--- config.mk ---
export PLATFORM = ihp-sg13g2
export DESIGN_NAME = sum_table_seq
export DESIGN_NICKNAME = d
export VERILOG_FILES = /design/src/rtl/sum_table_seq.sv
export SDC_FILE = /design/constraint.sdc
export NUM_CORES = 1
export LEC_CHECK = 0
export ABC_AREA = 1
export BUFFER_PORTS_ARGS = -buffer_cell sg13g2_buf_2
export CORE_MARGIN = 22
export CORE_UTILIZATION = 50
export DETAILED_ROUTE_END_ITERATION = 8
export PLACE_DENSITY = 0.77
export SYNTH_ARGS = -nofsm -noshare
export SYNTH_HDL_FRONTEND = slang
export SYNTH_SLANG_ARGS = --single-unit
--- constraint.sdc ---
create_clock -name CLK -period 1.4 [get_ports CLK]
set_clock_uncertainty 0.1 [all_clocks]
set_input_delay 0.14 -clock CLK [delete_from_list [all_inputs] [get_ports CLK]]
set_output_delay 0.14 -clock CLK [all_outputs]
set_load 0.03 [all_outputs]
--- src/rtl/sum_table_seq.sv ---
// sum_table_seq: fills a 256x5 RAM with A+B for every address {A,B}, then
// (when CHECK_EN is set) reads the table back and counts read-back mismatches.
module sum_table_seq #(
   parameter int CHECK_EN = 1
) (
   input  logic       CLK,
   input  logic       RST,
   input  logic       START,
   output logic       RAM_CS,
   output logic       RAM_WE,
   output logic [7:0] RAM_ADDR,
   output logic [4:0] RAM_DIN,
   input  logic [4:0] RAM_DOUT,
   output logic       BUSY,
   output logic       DONE,
   output logic [8:0] ERR_CNT,
   output logic       ERR_FLAG,
   output logic [7:0] FIRST_ERR_ADDR
);

   typedef enum logic [2:0] {
      S_IDLE,
      S_FILL,
      S_CHECK,
      S_DRAIN,
      S_DONE
   } state_t;

   state_t     state_q, state_d;
   logic [7:0] cnt_q, cnt_d;
   logic       rd_vld_q, rd_vld_d;
   logic [7:0] rd_addr_q, rd_addr_d;
   logic [8:0] err_cnt_q, err_cnt_d;
   logic       err_flag_q, err_flag_d;
   logic [7:0] first_err_q, first_err_d;
   logic       mismatch;

   // Table entry for address {a,b}: zero-extended a+b, at most 30.
   function automatic logic [4:0] sum_of(input logic [7:0] addr);
      return {1'b0, addr[7:4]} + {1'b0, addr[3:0]};
   endfunction

   // Next-state and address counter; the counter restarts at 0 on entry to
   // each phase and the phase ends on 255 rather than wrapping.
   always_comb begin
      state_d = state_q;
      cnt_d   = cnt_q;
      case (state_q)
         S_IDLE: begin
            if (START) begin
               state_d = S_FILL;
               cnt_d   = 8'd0;
            end
         end
         S_FILL: begin
            if (cnt_q == 8'hFF) begin
               if (CHECK_EN != 0) state_d = S_CHECK;
               else               state_d = S_DONE;
               cnt_d = 8'd0;
            end else begin
               cnt_d = cnt_q + 8'd1;
            end
         end
         S_CHECK: begin
            if (cnt_q == 8'hFF) begin
               state_d = S_DRAIN;
               cnt_d   = 8'd0;
            end else begin
               cnt_d = cnt_q + 8'd1;
            end
         end
         S_DRAIN: state_d = S_DONE;
         S_DONE:  state_d = S_IDLE;
         default: state_d = S_IDLE;
      endcase
   end

   // RAM strobes and status decode straight from state and counter.
   always_comb begin
      RAM_CS   = 1'b0;
      RAM_WE   = 1'b0;
      RAM_ADDR = 8'd0;
      RAM_DIN  = 5'd0;
      BUSY     = (state_q != S_IDLE);
      DONE     = (state_q == S_DONE);
      if (state_q == S_FILL) begin
         RAM_CS   = 1'b1;
         RAM_WE   = 1'b1;
         RAM_ADDR = cnt_q;
         RAM_DIN  = sum_of(cnt_q);
      end else if (state_q == S_CHECK) begin
         RAM_CS   = 1'b1;
         RAM_ADDR = cnt_q;
      end
   end

   // Read data returns one cycle after the read edge, so the address and a
   // valid bit are carried alongside; DRAIN exists only to catch the last one.
   always_comb begin
      rd_vld_d  = (state_q == S_CHECK);
      rd_addr_d = cnt_q;
      mismatch  = rd_vld_q && (RAM_DOUT != sum_of(rd_addr_q));
   end

   // Error bookkeeping: cleared when a run launches, otherwise held.
   always_comb begin
      err_cnt_d   = err_cnt_q;
      err_flag_d  = err_flag_q;
      first_err_d = first_err_q;
      if (state_q == S_IDLE && START) begin
         err_cnt_d   = 9'd0;
         err_flag_d  = 1'b0;
         first_err_d = 8'd0;
      end else if (mismatch) begin
         if (err_cnt_q != 9'd256) err_cnt_d = err_cnt_q + 9'd1;
         if (!err_flag_q) begin
            err_flag_d  = 1'b1;
            first_err_d = rd_addr_q;
         end
      end
   end

   assign ERR_CNT        = err_cnt_q;
   assign ERR_FLAG       = err_flag_q;
   assign FIRST_ERR_ADDR = first_err_q;

   // State registers; reset wins over everything and aborts any run.
   always_ff @(posedge CLK) begin
      if (RST) begin
         state_q     <= S_IDLE;
         cnt_q       <= 8'd0;
         rd_vld_q    <= 1'b0;
         rd_addr_q   <= 8'd0;
         err_cnt_q   <= 9'd0;
         err_flag_q  <= 1'b0;
         first_err_q <= 8'd0;
      end else begin
         state_q     <= state_d;
         cnt_q       <= cnt_d;
         rd_vld_q    <= rd_vld_d;
         rd_addr_q   <= rd_addr_d;
         err_cnt_q   <= err_cnt_d;
         err_flag_q  <= err_flag_d;
         first_err_q <= first_err_d;
      end
   end

endmodule
# [Word-level counts from Yosys, hierarchy flattened]
# Index checks and enable logic that the tools add are counted.
[totals] out_inout_bits=35 in_bits=8 register_bits=38 word_cells=46
[op_classes] mux=13 n_bitwise=1 eq_ne=10 reduce_logical=11 addsub=4
[ops] operator="$mux 8" count=4
[ops] operator="$pmux 8 s2" count=1
[ops] operator="$pmux 3 s4" count=1
[ops] operator="$add 4x4->5" count=2
[ops] operator="$add 9x1->9 const B" count=1
[ops] operator="$mux 3" count=3
[ops] operator="$ne 9x9->1 const B" count=1
[ops] operator="$add 8x1->8 const B" count=1
[ops] operator="$eq 8x8->1 const B" count=1
[ops] operator="$eq 3x2->1 const B" count=2
[ops] operator="$reduce_and 2->1" count=3
[ops] operator="$mux 5" count=1
[ops] operator="$ne 5x5->1" count=1
[ops] operator="$ne 2x2->1 const B" count=2
[ops] operator="$reduce_or 2->1" count=2
[ops] operator="$eq 3x1->1 const B" count=1
[ops] operator="$eq 3x3->1 const B" count=1
[ops] operator="$logic_not 3->1" count=1
[ops] operator="$mux 1" count=3
[ops] operator="$reduce_and 3->1" count=1
[ops] operator="$reduce_bool 3->1" count=1
[ops] operator="$logic_and 1x1->1" count=2
[ops] operator="$ne 2x1->1 const B" count=1
[ops] operator="$reduce_bool 2->1" count=1
[ops] operator="$not 1->1" count=1

# [Logic depth before layout (Yosys ltp)]
# Gate-level depths: netlist of run 1.
[logic_depth] ltp_word=4 ltp_mapped=15 depth_no_buf=14

# [Least setup slack after synthesis of run 1]
# OpenSTA, ideal clock, no wires.
[synth_timing] path_type="reg-to-reg" from="register state_q[0]" to="register state_q[1]" path_buffers=0 period_less_slack_ns=1.647 path_stages_with_launch=10 required_ns=1.174 slack_ns=-0.247 setup_ns=0.126 arrival_ns=1.422 path_cell_list="dfrbpq_1 -> inv_1 -> nor3_1 -> inv_1 -> nand2_1 -> nand2_2 -> inv_1 -> a21oi_1 -> o21ai_1 -> a21oi_1"
[synth_via] elab_chain_len=3 elab_cells_between_ends=9 classes_between="eq/ne: 6; mux: 1; reduce/logical: 2"
[synth_rtl] item="from (decl)" line_no="29" text="state_t state_q, state_d;"
[synth_rtl] item="from (signal assigned)" line_no="138" text="state_q <= state_d;"
[synth_rtl] item="$eq 3x1->1 (tied with other cells)" line_no="48" text="case (state_q)"
[synth_rtl] item="$ne 2x2->1 (no line) or $ne 2x1->1 (tied branches)"
[synth_rtl] item="$reduce_and 3->1 (no line)"
# Several ways; a longest one is shown, not always the timed one.
# A chain may end at the register's enable or synchronous reset.

# [Worst setup path after layout of run 1]
[layout_timing] from="register rd_addr_q[4]" to="register first_err_q[6] (netlist: FIRST_ERR_ADDR[6])"
[layout_via] elab_chain_len=4
[layout_rtl] item="from (decl)" line_no="32" text="logic [7:0] rd_addr_q, rd_addr_d;"
[layout_rtl] item="from (signal assigned)" line_no="141" text="rd_addr_q <= rd_addr_d;"
[layout_rtl] item="$add 4x4->5" line_no="40" text="return {1'b0, addr[7:4]} + {1'b0, addr[3:0]};"
[layout_rtl] item="$ne 5x5->1" line_no="102" text="mismatch = rd_vld_q && (RAM_DOUT != sum_of(rd_addr_q));"
[layout_rtl] item="$logic_and 1x1->1" line_no="102"
[layout_rtl] item="$reduce_and 2->1 (no line)"
[layout_rtl] item="to (signal assigned)" line_no="144" text="first_err_q <= first_err_d;"
[layout_rtl] item="to (decl)" line_no="35" text="logic [7:0] first_err_q, first_err_d;"
# Every way passes these cells.

==> results of run 1 <==
flip-flops by register name, indices dropped and copies added, names as in the netlist:
signal          cells
cnt_q               8
rd_vld_q            1
rd_addr_q           8
ERR_CNT             9
ERR_FLAG            1
FIRST_ERR_ADDR      8
state_q             3
cells in the final DEF, fill, tap and decap left out, drive strengths merged:
cell type,count
a21oi,23
and3,1
buf,98
dfrbpq,38
inv,53
nand2,58
nand3,5
nand3b,1
nand4,4
nor2,63
nor2b,14
nor3,7
nor4,1
o21ai,12
tiehi,38
xnor2,6
xor2,6
power by group through the flow:
stage | combinational [W] | sequential, W | clock [W]
final | 0.000970 | 0.00168 | 0.000472
after global routing | 0.00107 | 0.00168 | 0.000541
after CTS | 0.000896 | 0.00166 | 0.000487
after detailed placement | 0.000842 | 0.00168 | 0
after global placement | 0.000830 | 0.00168 | 0
after floorplan | 0.000531 | 0.00172 | 0
tightest hold or removal path, stage by stage:
cell	delay, ps
buf_2	60
a21oi_1	80
o21ai_1	60
nor2_1	30
area by class of cell:
cell class | instances | area, sq um
clock buffer | 9 | 130.6
clock inverter | 2 | 10.89
fill | 409 | 2462
inverter | 51 | 290.3
multi-input combinational | 201 | 1813
sequential | 38 | 1882
tie | 38 | 275.8
timing repair buffer | 89 | 814.7
layer usage:
metal / wire [um] / vias to the layer above / share of wire, %
Metal3: 3024 / 44 / 40
Metal1: - / 1163 / -
Metal4: 184 / 0 / 2.4
Metal5: 0 / - / 0
Metal2: 4358 / 844 / 58
metrics by stage:
step                TNS [ps]  cells
finish                -730.1    428
global route           -4081    428
CTS                   -176.7    418
detailed placement    -454.6    404
global placement           0    404
floorplan                  0    333
worst max path at each step:
stage / start / to / slack [ps]
after global placement: rd_addr_q[5]$_SDFF_PP0_ / ERR_CNT[5]$_SDFFE_PP0P_ / 30
final: rd_addr_q[4]$_SDFF_PP0_ / FIRST_ERR_ADDR[6]$_SDFFE_PP0P_ / -70
after global routing: rd_addr_q[4]$_SDFF_PP0_ / ERR_CNT[0]$_SDFFE_PP0P_ / -230
after CTS: rd_addr_q[5]$_SDFF_PP0_ / ERR_CNT[2]$_SDFFE_PP0P_ / -20
after floorplan: state_q[0]$_SDFFE_PP0P_ / state_q[1]$_SDFFE_PP0P_ / 30
after detailed placement: rd_addr_q[5]$_SDFF_PP0_ / ERR_CNT[6]$_SDFFE_PP0P_ / -50
repair_timing:
| action | in CTS | in global routing |
|---|---|---|
| pin swaps | 6 | 17 |
| setup buffers | 3 | 10 |
| resized for setup | 17 | 32 |
| setup endpoints to repair | 29 | 32 |
| hold endpoints to repair | 0 | 0 |
kinds of logic (layout without fill, tap and decap cells):
group	Yosys count	after routing	share of synthesized area, %
AND/OR/NAND/NOR	154	154	31.23
AO/OA/AOI/OAI	35	35	8.061
buffers and inverters	56	151	8.844
other	1	38	0.1842
XOR/XNOR	12	12	4.422
flip-flops	38	38	47.26
==> metrics.txt, run 1 <==
GRT Max-Usage Layer Metal2; slowest stage delay, CP 190 ps; hold path start RST; Num CTS Buffers 9; CP top delay family simple AND/OR/NAND/NOR gates; internal power 0.002224 W; fraction of Metal2 tracks used by global routing 15.43%; Post-synth top cells 58 x nor2_1, 53 x nand2_1, 50 x inv_1; Pre-Repair DR Iteration Count 4; cts hold-fix bufs 0; H-tree depth 3; GPL Wtd Cong 0.5226; dpl hpwl 5768 um; FF+latch count, synth 38; TAP cells 0; Initial DRC Count 110; Design Area, Final 5216 sq um; Final Power 0.003118 W; reg2reg end FIRST_ERR_ADDR[6]$_SDFFE_PP0P_; min-delay worst type in -> reg; ANT cells 0; Hold Path Sink ERR_CNT[0]$_SDFFE_PP0P_; Slew @ Worst Pin 240.5 ps; Period minus WS final 1467 ps; failing checks setup timing; Clock Power Share 15.1%; ranking of synthesized cells by area dfrbpq_1 47%, nor2_1 11%, nand2_1 9.8%; die height 132.8 um; GRT overflow 0; fmax 681.8 MHz; Seq pwr share 53.8%; Max Cap Viol 0; Mean Syn Cell Area 13.31 sq um; WP depth 11; Combinational Power Share 31.1%; Core ar. 7679 sq um; Clock Tree Buf Depth 2; CP max-delay cell dfrbpq_2; LEAKAGE 176.4 nW; max-fanout violation count 0; Cell Area, Synth 3939 sq um; hold depth 4; vias 2051; CTS tree built; crit-path cells nand2_2, o21ai_1, buf_1, xnor2_1, xnor2_1, nor2_2, nand3_1, nand2_2, nor2_2, nand2_1, nor2b_1; die area 17630 sq um; Clock Tree Root buf_4; NetSw 0.0008933 W; cells after synthesis 296; Distinct cells, synth 23; clk sinks 38; dpl ws -51.02 ps; I/O pins 43; critical path buffer and inverter count 1; Port Buffers 42; unrepaired setup endpoints after global routing true; Initial Util 51.30%; DRT Wirelength 7567 um; normalized max-slew margin 90.41%; P per Cell Area 597.6 nW/um^2; GRT Metal3 Usage 8.629%; post-synth top area share 47.26%; Core Util, Final 67.93%; width of the die 132.8 um; first-pass GRT wire length 11460 um; R2R Path Start rd_addr_q[4]$_SDFF_PP0_; fin nets 436; Setup CP Type reg -> reg; register area share after synthesis 47.26%; latest clock arrival within the worst-skew pair 220 ps; Worst EP required 1410 ps; fraction of layout cells with a size suffix above 1 25.47%; vias in the first global route 2000; initial antenna violation count 0; max-slew violation count 0; final period utilization 104.8%; setup ws final -66.60 ps; crit-path max FO 8; Metal4 Resource Use GR 0%; Remaining DRCs 0; num rows 23; wire length per cell 17.68 um; final hold vios 0; Reg2Reg Setup Slack -70 ps; largest net degree at the start of global routing 9; Setup-failing EPs final 19; reg2reg path depth 11; Fin Hold WS 70.71 ps; Detail Route Antenna Nets 0; post-synth top area cell dfrbpq_1; Vias/cell 4.792; Critical Path Source Type register; yosys warns 1; switching portion of total power 28.65%; P&R area growth vs syn 32.43%; predominant post-synthesis flop cell dfrbpq_1; Clock transition at path regs 40 ps; Worst Setup End Kind register; run status finished with violations; placed cell areas 4794 sq um; VDD IR max 11.09 mV; Worst EP arrival 1480 ps; count leader, synth nor2_1; gr usage total 5.808%
No activity file was read; power rests on OpenSTA's default activity.
==> inputs of run 2 (changes only) <==
--- a/config.mk
+++ b/config.mk
@@ -5,12 +5,11 @@
 export SDC_FILE = /design/constraint.sdc
 export NUM_CORES = 1
 export LEC_CHECK = 0
-export ABC_AREA = 1
 export BUFFER_PORTS_ARGS = -buffer_cell sg13g2_buf_2
 export CORE_MARGIN = 22
 export CORE_UTILIZATION = 50
 export DETAILED_ROUTE_END_ITERATION = 8
-export PLACE_DENSITY = 0.77
+export PLACE_DENSITY = 0.76
 export SYNTH_ARGS = -nofsm -noshare
 export SYNTH_HDL_FRONTEND = slang
 export SYNTH_SLANG_ARGS = --single-unit
==> run 2 against run 1 <==
Compared with the run above: largest cell class is now multi-input combinational cells; global-route usage grew 0.064 points; via count shrank 0.44%; sequential share of layout area shrank 0.22 points; fmax shrank 2.8%; non-clock buffer count grew 5; final cell count shrank 9.8%; routed wire length shrank 2.8%; die area grew 1.2%; the run still ends with setup timing unresolved; area after synthesis grew 1.8%; utilization shrank 0.64 points; register-to-register slack lost 40 ps; synthesized cell count shrank 15%; critical endpoint is now ERR_CNT[8]$_SDFFE_PP0P_.
==> metrics.txt, run 2 <==
CP max-delay cell dfrbpq_2; H-tree depth 3 (unchanged); Post-synth top cells 38 x dfrbpq_1, 28 x a21oi_1, 26 x o21ai_1; clk sinks 38 (unchanged); failing checks setup timing; crit-path max FO 8 (unchanged); Clock transition at path regs 40 ps (about the same); Initial DRC Count 77 (-30%); CP top delay family buffers and inverters; Setup CP Type reg -> reg; vias in the first global route 1996 (-0.20%); Mean Syn Cell Area 15.84 sq um (+19%); wire length per cell 19.05 um (+7.7%); Clock Tree Root buf_4; max-slew violation count 0 (unchanged); Critical Path Source Type register; Vias/cell 5.290 (+10%); Setup-failing EPs final 18 (-1); LEAKAGE 182.8 nW (+3.6%); WL Metal4 282 um (+53%); CTS tree built; min-delay worst type in -> reg; post-synth top area share 46.45% (-0.81 points); Core ar. 7762 sq um (+1.1%); Num CTS Buffers 9 (unchanged); Period minus WS final 1508 ps (+41.51 ps); width of the die 133.5 um (+0.58%); Cell Area, Synth 4008 sq um (+1.8%); latest clock arrival within the worst-skew pair 220 ps (about the same); largest net degree at the start of global routing 9 (unchanged); ANT cells 0 (unchanged); Remaining DRCs 0 (unchanged); dpl ws -106.0 ps (-54.97 ps); register area share after synthesis 46.45% (-0.81 points); final hold vios 0 (unchanged); Worst Setup End Kind register; crit-path cells xor2_1, xnor2_1, buf_1, nor3_2, o21ai_1, a221oi_1, buf_4, buf_8, buf_1, o21ai_1, a21oi_1; gr usage total 5.871% (+0.064 points); GPL Wtd Cong 0.5267 (+0.78%); number of flip-flops in the largest register 9 (unchanged); normalized max-slew margin 90.66% (+0.25 points); vias 2042 (-0.44%); fmax 663.1 MHz (-2.8%); TAP cells 0 (unchanged); die height 133.5 um (+0.58%); P per Cell Area 409.3 nW/um^2 (-32%); P&R area growth vs syn 30.33%; Pre-Repair DR Iteration Count 4 (unchanged); Distinct cells, synth 32 (+39%); Port Buffers 42 (unchanged); Initial Util 51.64% (+0.34 points); I/O pins 43 (unchanged); ranking of synthesized cells by area dfrbpq_1 46%, a21oi_1 6.3%, o21ai_1 5.9%; initial antenna violation count 0 (unchanged); post-synth top area cell dfrbpq_1; yosys warns 1 (unchanged); Max Cap Viol 0 (unchanged); setup ws final -108.1 ps (-41.51 ps); die area 17830 sq um (+1.2%); Fin Hold WS 138.1 ps (+67.42 ps); run status finished with violations; FF+latch count, synth 38 (unchanged); Detail Route Antenna Nets 0 (unchanged); slowest stage delay, CP 190 ps (about the same); leading cell type in the layout, fill and taps excluded buf_2; Slew @ Worst Pin 234.3 ps (-6.193 ps); DRT Wirelength 7353 um (-2.8%); Worst EP required 1400 ps (about the same); commonest non-fill, non-tap cells in the layout 47 x buf_2, 44 x buf_1, 38 x tiehi; Clock Tree Buf Depth 2 (unchanged); cells after synthesis 253 (-15%); GRT overflow 0 (unchanged); final period utilization 107.7% (+3.0 points); max-fanout violation count 0 (unchanged); unrepaired setup endpoints after global routing true; predominant post-synthesis flop cell dfrbpq_1; Worst EP arrival 1510 ps (+30 ps); DR top layer Metal4; non-filler cells, final 386 (-9.8%); critical path buffer and inverter count 4 (+3); Metal3 WL 3035 um (+0.36%); VDD IR max 2.514 mV (-77%); first-pass GRT wire length 11690 um (+2.0%); num rows 23 (unchanged); count leader, synth dfrbpq_1; Inst Count DP 354 (-12%); Metal2 WL 4035 um (-7.4%); dpl hpwl 5556 um (-3.7%); fin nets 389 (-11%); fraction of layout cells with a size suffix above 1 21.50% (-4.0 points)
run 2: changes by cell type after synthesis, sizes merged, moves of 9 or more:
cell   previous run  this run
and2              0        20
nand2            58        12
o21ai            12        26
inv              51        10
nor2             63        21
buf               5        14
run 2: through the flow:
stage                     utilization [%]  total power, W  TNS (ps)  cell area, sq um
after floorplan                         -        0.001570    -129.5              4278
after global placement              61.85        0.001602    -943.3              4801
after detailed placement            61.85        0.001604     -1330              4801
after CTS                           66.25        0.002154     -1455              5142
after global routing                67.30        0.002209     -4062              5224
final                               67.30        0.002138     -1617              5224
run 2: worst paths after layout:
kind	slack [ps]	start	to	cells after the start
min	140	START	state_q[0]$_SDFFE_PP0P_	3
max reg2reg	-110	rd_addr_q[3]$_SDFF_PP0_	ERR_CNT[8]$_SDFFE_PP0P_	11
max	-110	rd_addr_q[3]$_SDFF_PP0_	ERR_CNT[8]$_SDFFE_PP0P_	11
min reg2reg	210	FIRST_ERR_ADDR[0]$_SDFFE_PP0P_	FIRST_ERR_ADDR[0]$_SDFFE_PP0P_	2
run 2: final cells by class:
class                   count  area (sq um)
repair buffers             94         872.7
tie cells                  38         275.8
clock inverters             2         10.89
inverters                  10         54.43
multi-input cells         190          1970
fillers                   405          2538
flip-flops and latches     38          1872
clock buffers              14         166.9
run 2: repair_timing:
| action | in CTS | in global routing |
|---|---|---|
| endpoints found under the hold margin | 2 | 0 |
| endpoints found under the setup margin | 29 | 32 |
| hold buffers | 1 | 0 |
| pin swaps | 13 | 13 |
| gates cloned | 0 | 0 |
| setup buffers | 10 | 5 |
| gates resized for setup | 14 | 8 |
run 2: routing by layer:
metal | vias to the layer above | GRT usage [%]
Metal5 | - | 0
Metal2 | 873 | 15.89
Metal4 | 0 | 0
Metal1 | 1121 | -
Metal3 | 48 | 8.550
run 2: worst min-delay path: cells and delay by family:
kind / cells / cell delay (ps)
AND/OR/NAND/NOR: 2 / 170
buffers and inverters: 1 / 60
run 2: cell families after synthesis:
logic type | synth area share (%)
AOI/OAI and AO/OA | 15.25
xor gates and xnor gates | 5.070
buffers and inverters | 5.433
DFF | 46.45
muxes | 2.716
other | 0.1811
and+or+nand+nor | 24.90
run 2: power breakdown:
part | switching (W) | internal [W]
Combinational | 0.0000746 | 0.0000468
Sequential | 0.00000481 | 0.00147
Clock | 0.000257 | 0.000280
Total | 0.000336 | 0.00180
==> inputs of run 3 (changes only) <==
--- a/config.mk
+++ b/config.mk
@@ -10,6 +10,7 @@
 export CORE_UTILIZATION = 50
 export DETAILED_ROUTE_END_ITERATION = 8
 export PLACE_DENSITY = 0.76
+export SKIP_CTS_REPAIR_TIMING = 1
 export SYNTH_ARGS = -nofsm -noshare
 export SYNTH_HDL_FRONTEND = slang
 export SYNTH_SLANG_ARGS = --single-unit
==> constraint.sdc (replaced) <==
create_clock -name CLK -period 1.4 [get_ports CLK]
set_clock_uncertainty 0.1 [all_clocks]
set_input_delay 0.07 -clock CLK [delete_from_list [all_inputs] [get_ports CLK]]
set_output_delay 0.07 -clock CLK [all_outputs]
set_load 0.03 [all_outputs]
==> run 3 against run 2 <==
Compared with the run above: the flow still finishes with violations (setup timing); routed wire length fell by 3.6%; sequential cell count did not move; hold slack got worse by 64 ps; via count fell by 2.6%; critical endpoint is now ERR_CNT[3]$_SDFFE_PP0P_; highest routed layer is now Metal5; setup slack got worse by 28 ps; die area did not move.
==> metrics.txt, run 3 (same netlist as run 2, synthesis figures left out) <==
run status finished with violations; failing checks setup timing; latest clock arrival within the worst-skew pair 230 ps (about the same); fill count 405 (unchanged); gr usage total 5.768% (-0.10 points); Final Power 0.002129 W (-0.44%); dpl ws -146.3 ps (-40.34 ps); hold depth 3 (unchanged); TAP cells 0 (unchanged); CP max-delay cell dfrbpq_2; H-tree depth 3 (unchanged); slowest stage delay, CP 210 ps (+20 ps); Core ar. 7762 sq um (unchanged); clk sinks 38 (unchanged); Setup CP Type reg -> reg; vias 1988 (-2.6%); ANT cells 0 (unchanged); Port Buffers 42 (unchanged); P per Cell Area 412.9 nW/um^2 (+0.89%); crit-path cells xor2_1, xnor2_1, mux2_1, a221oi_1, a221oi_1, buf_4, buf_2, or3_1, a21oi_1; non-filler cells, final 381 (-1.3%); Worst EP arrival 1540 ps (+30 ps); Core Util, Final 66.41% (-0.89 points); Critical Path Source Type register; width of the die 133.5 um (unchanged); fmax 651.0 MHz (-1.8%); Num CTS Buffers 9 (unchanged); fraction of layout cells with a size suffix above 1 20.73% (-0.77 points); die height 133.5 um (unchanged); Clock transition at path regs 50 ps (about the same); setup ws final -136.1 ps (-27.95 ps); Remaining DRCs 0 (unchanged); Vias/cell 5.218 (-1.4%); R2R Path Start rd_addr_q[1]$_SDFF_PP0_; Reg2Reg Setup Slack -140 ps (-30 ps); Multi-input gate area 1965 sq um (-0.28%); max-fanout violation count 0 (unchanged); Initial DRC Count 93 (+21%); Inst Count DP 350 (-1.1%); first-pass GRT wire length 11620 um (-0.62%); num rows 23 (unchanged); wire length per cell 18.60 um (-2.4%); fin nets 384 (-1.3%); CTS tree built; Hold Path Sink state_q[0]$_SDFFE_PP0P_; vias in the first global route 1961 (-1.8%); initial antenna violation count 0 (unchanged); max-slew violation count 0 (unchanged); DRT Wirelength 7085 um (-3.6%); die area 17830 sq um (unchanged); VDD IR max 3.572 mV (+42%); Period minus WS final 1536 ps (+27.95 ps); reg2reg path depth 9 (-2); number of flip-flops in the largest register 9 (unchanged); normalized max-slew margin 89.43% (-1.2 points); final hold vios 0 (unchanged); Initial Util 51.64% (unchanged); leading cell type in the layout, fill and taps excluded buf_2; hold path start START; CP top delay family compound AO/OA/AOI/OAI gates; reg2reg end ERR_CNT[3]$_SDFFE_PP0P_; Design Area, Final 5155 sq um (-1.3%); crit-path max FO 8 (unchanged); commonest non-fill, non-tap cells in the layout 46 x buf_2, 41 x buf_1, 38 x tiehi; P&R area growth vs syn 28.61%; critical path buffer and inverter count 2 (-2); GRT overflow 0 (unchanged); GPL Wtd Cong 0.5302 (+0.66%); I/O pins 43 (unchanged); Max Cap Viol 0 (unchanged); placed cell areas 4745 sq um (-1.2%); dpl hpwl 5467 um (-1.6%); Slew @ Worst Pin 265.0 ps (+30.69 ps); Pre-Repair DR Iteration Count 4 (unchanged); CP most frequent cell a221oi_1; Worst Setup End Kind register; Worst EP required 1400 ps (about the same); Sequential Area 1872 sq um (unchanged); largest net degree at the start of global routing 9 (unchanged); Detail Route Antenna Nets 0 (unchanged); unrepaired setup endpoints after global routing true; final period utilization 109.7% (+2.0 points); Setup-failing EPs final 17 (-1); Clock Tree Buf Depth 2 (unchanged); min-delay worst type in -> reg; LEAKAGE 187.3 nW (+2.5%); Clock Tree Root buf_4
-- run 3: worst max path at each step --
stage	from	endpoint	slack [ps]	cells past startpoint
floorplan	rd_addr_q[1]$_SDFF_PP0_	FIRST_ERR_ADDR[2]$_SDFFE_PP0P_	-40	9
global placement	rd_addr_q[1]$_SDFF_PP0_	ERR_CNT[2]$_SDFFE_PP0P_	-80	9
detailed placement	rd_addr_q[0]$_SDFF_PP0_	FIRST_ERR_ADDR[0]$_SDFFE_PP0P_	-150	9
CTS	rd_addr_q[0]$_SDFF_PP0_	FIRST_ERR_ADDR[0]$_SDFFE_PP0P_	-160	9
global route	rd_addr_q[1]$_SDFF_PP0_	ERR_CNT[6]$_SDFFE_PP0P_	-210	9
finish	rd_addr_q[1]$_SDFF_PP0_	ERR_CNT[3]$_SDFFE_PP0P_	-140	9
-- run 3: layout make-up --
class	instances	area share (%)
repair buffers	89	15.70
clock inverters	2	0.2112
clock buffers	14	3.238
tie cells	38	5.350
multi-input cells	190	38.12
flip-flops and latches	38	36.33
inverters	10	1.056
-- run 3: worst min-delay path: cells and delay by family --
family                 cells  cell delay (ps)
buffers and inverters      1               60
AND/OR/NAND/NOR            2              190
-- run 3: metal layers --
| layer | wire [um] | GRT usage, % |
|---|---|---|
| Metal4 | 214 | 0.1338 |
| Metal3 | 2908 | 8.590 |
| Metal2 | 3948 | 15.22 |
| Metal5 | 14 | 0 |
-- run 3: stage by stage --
| stage | hold slack (ps) | setup TNS, ps |
|---|---|---|
| 2_1_floorplan | 184.7 | -129.5 |
| 5_1_grt | 67.32 | -3337 |
| 4_1_cts | -112.5 | -2527 |
| 6_report | 73.88 | -1760 |
| 3_5_place_dp | 138.7 | -1811 |
| 3_3_place_gp | 140.9 | -887.5 |
-- run 3: power by group --
part           switching, W  internal [W]
sequential       0.00000496       0.00148
combinational     0.0000733     0.0000472
clock              0.000248      0.000280
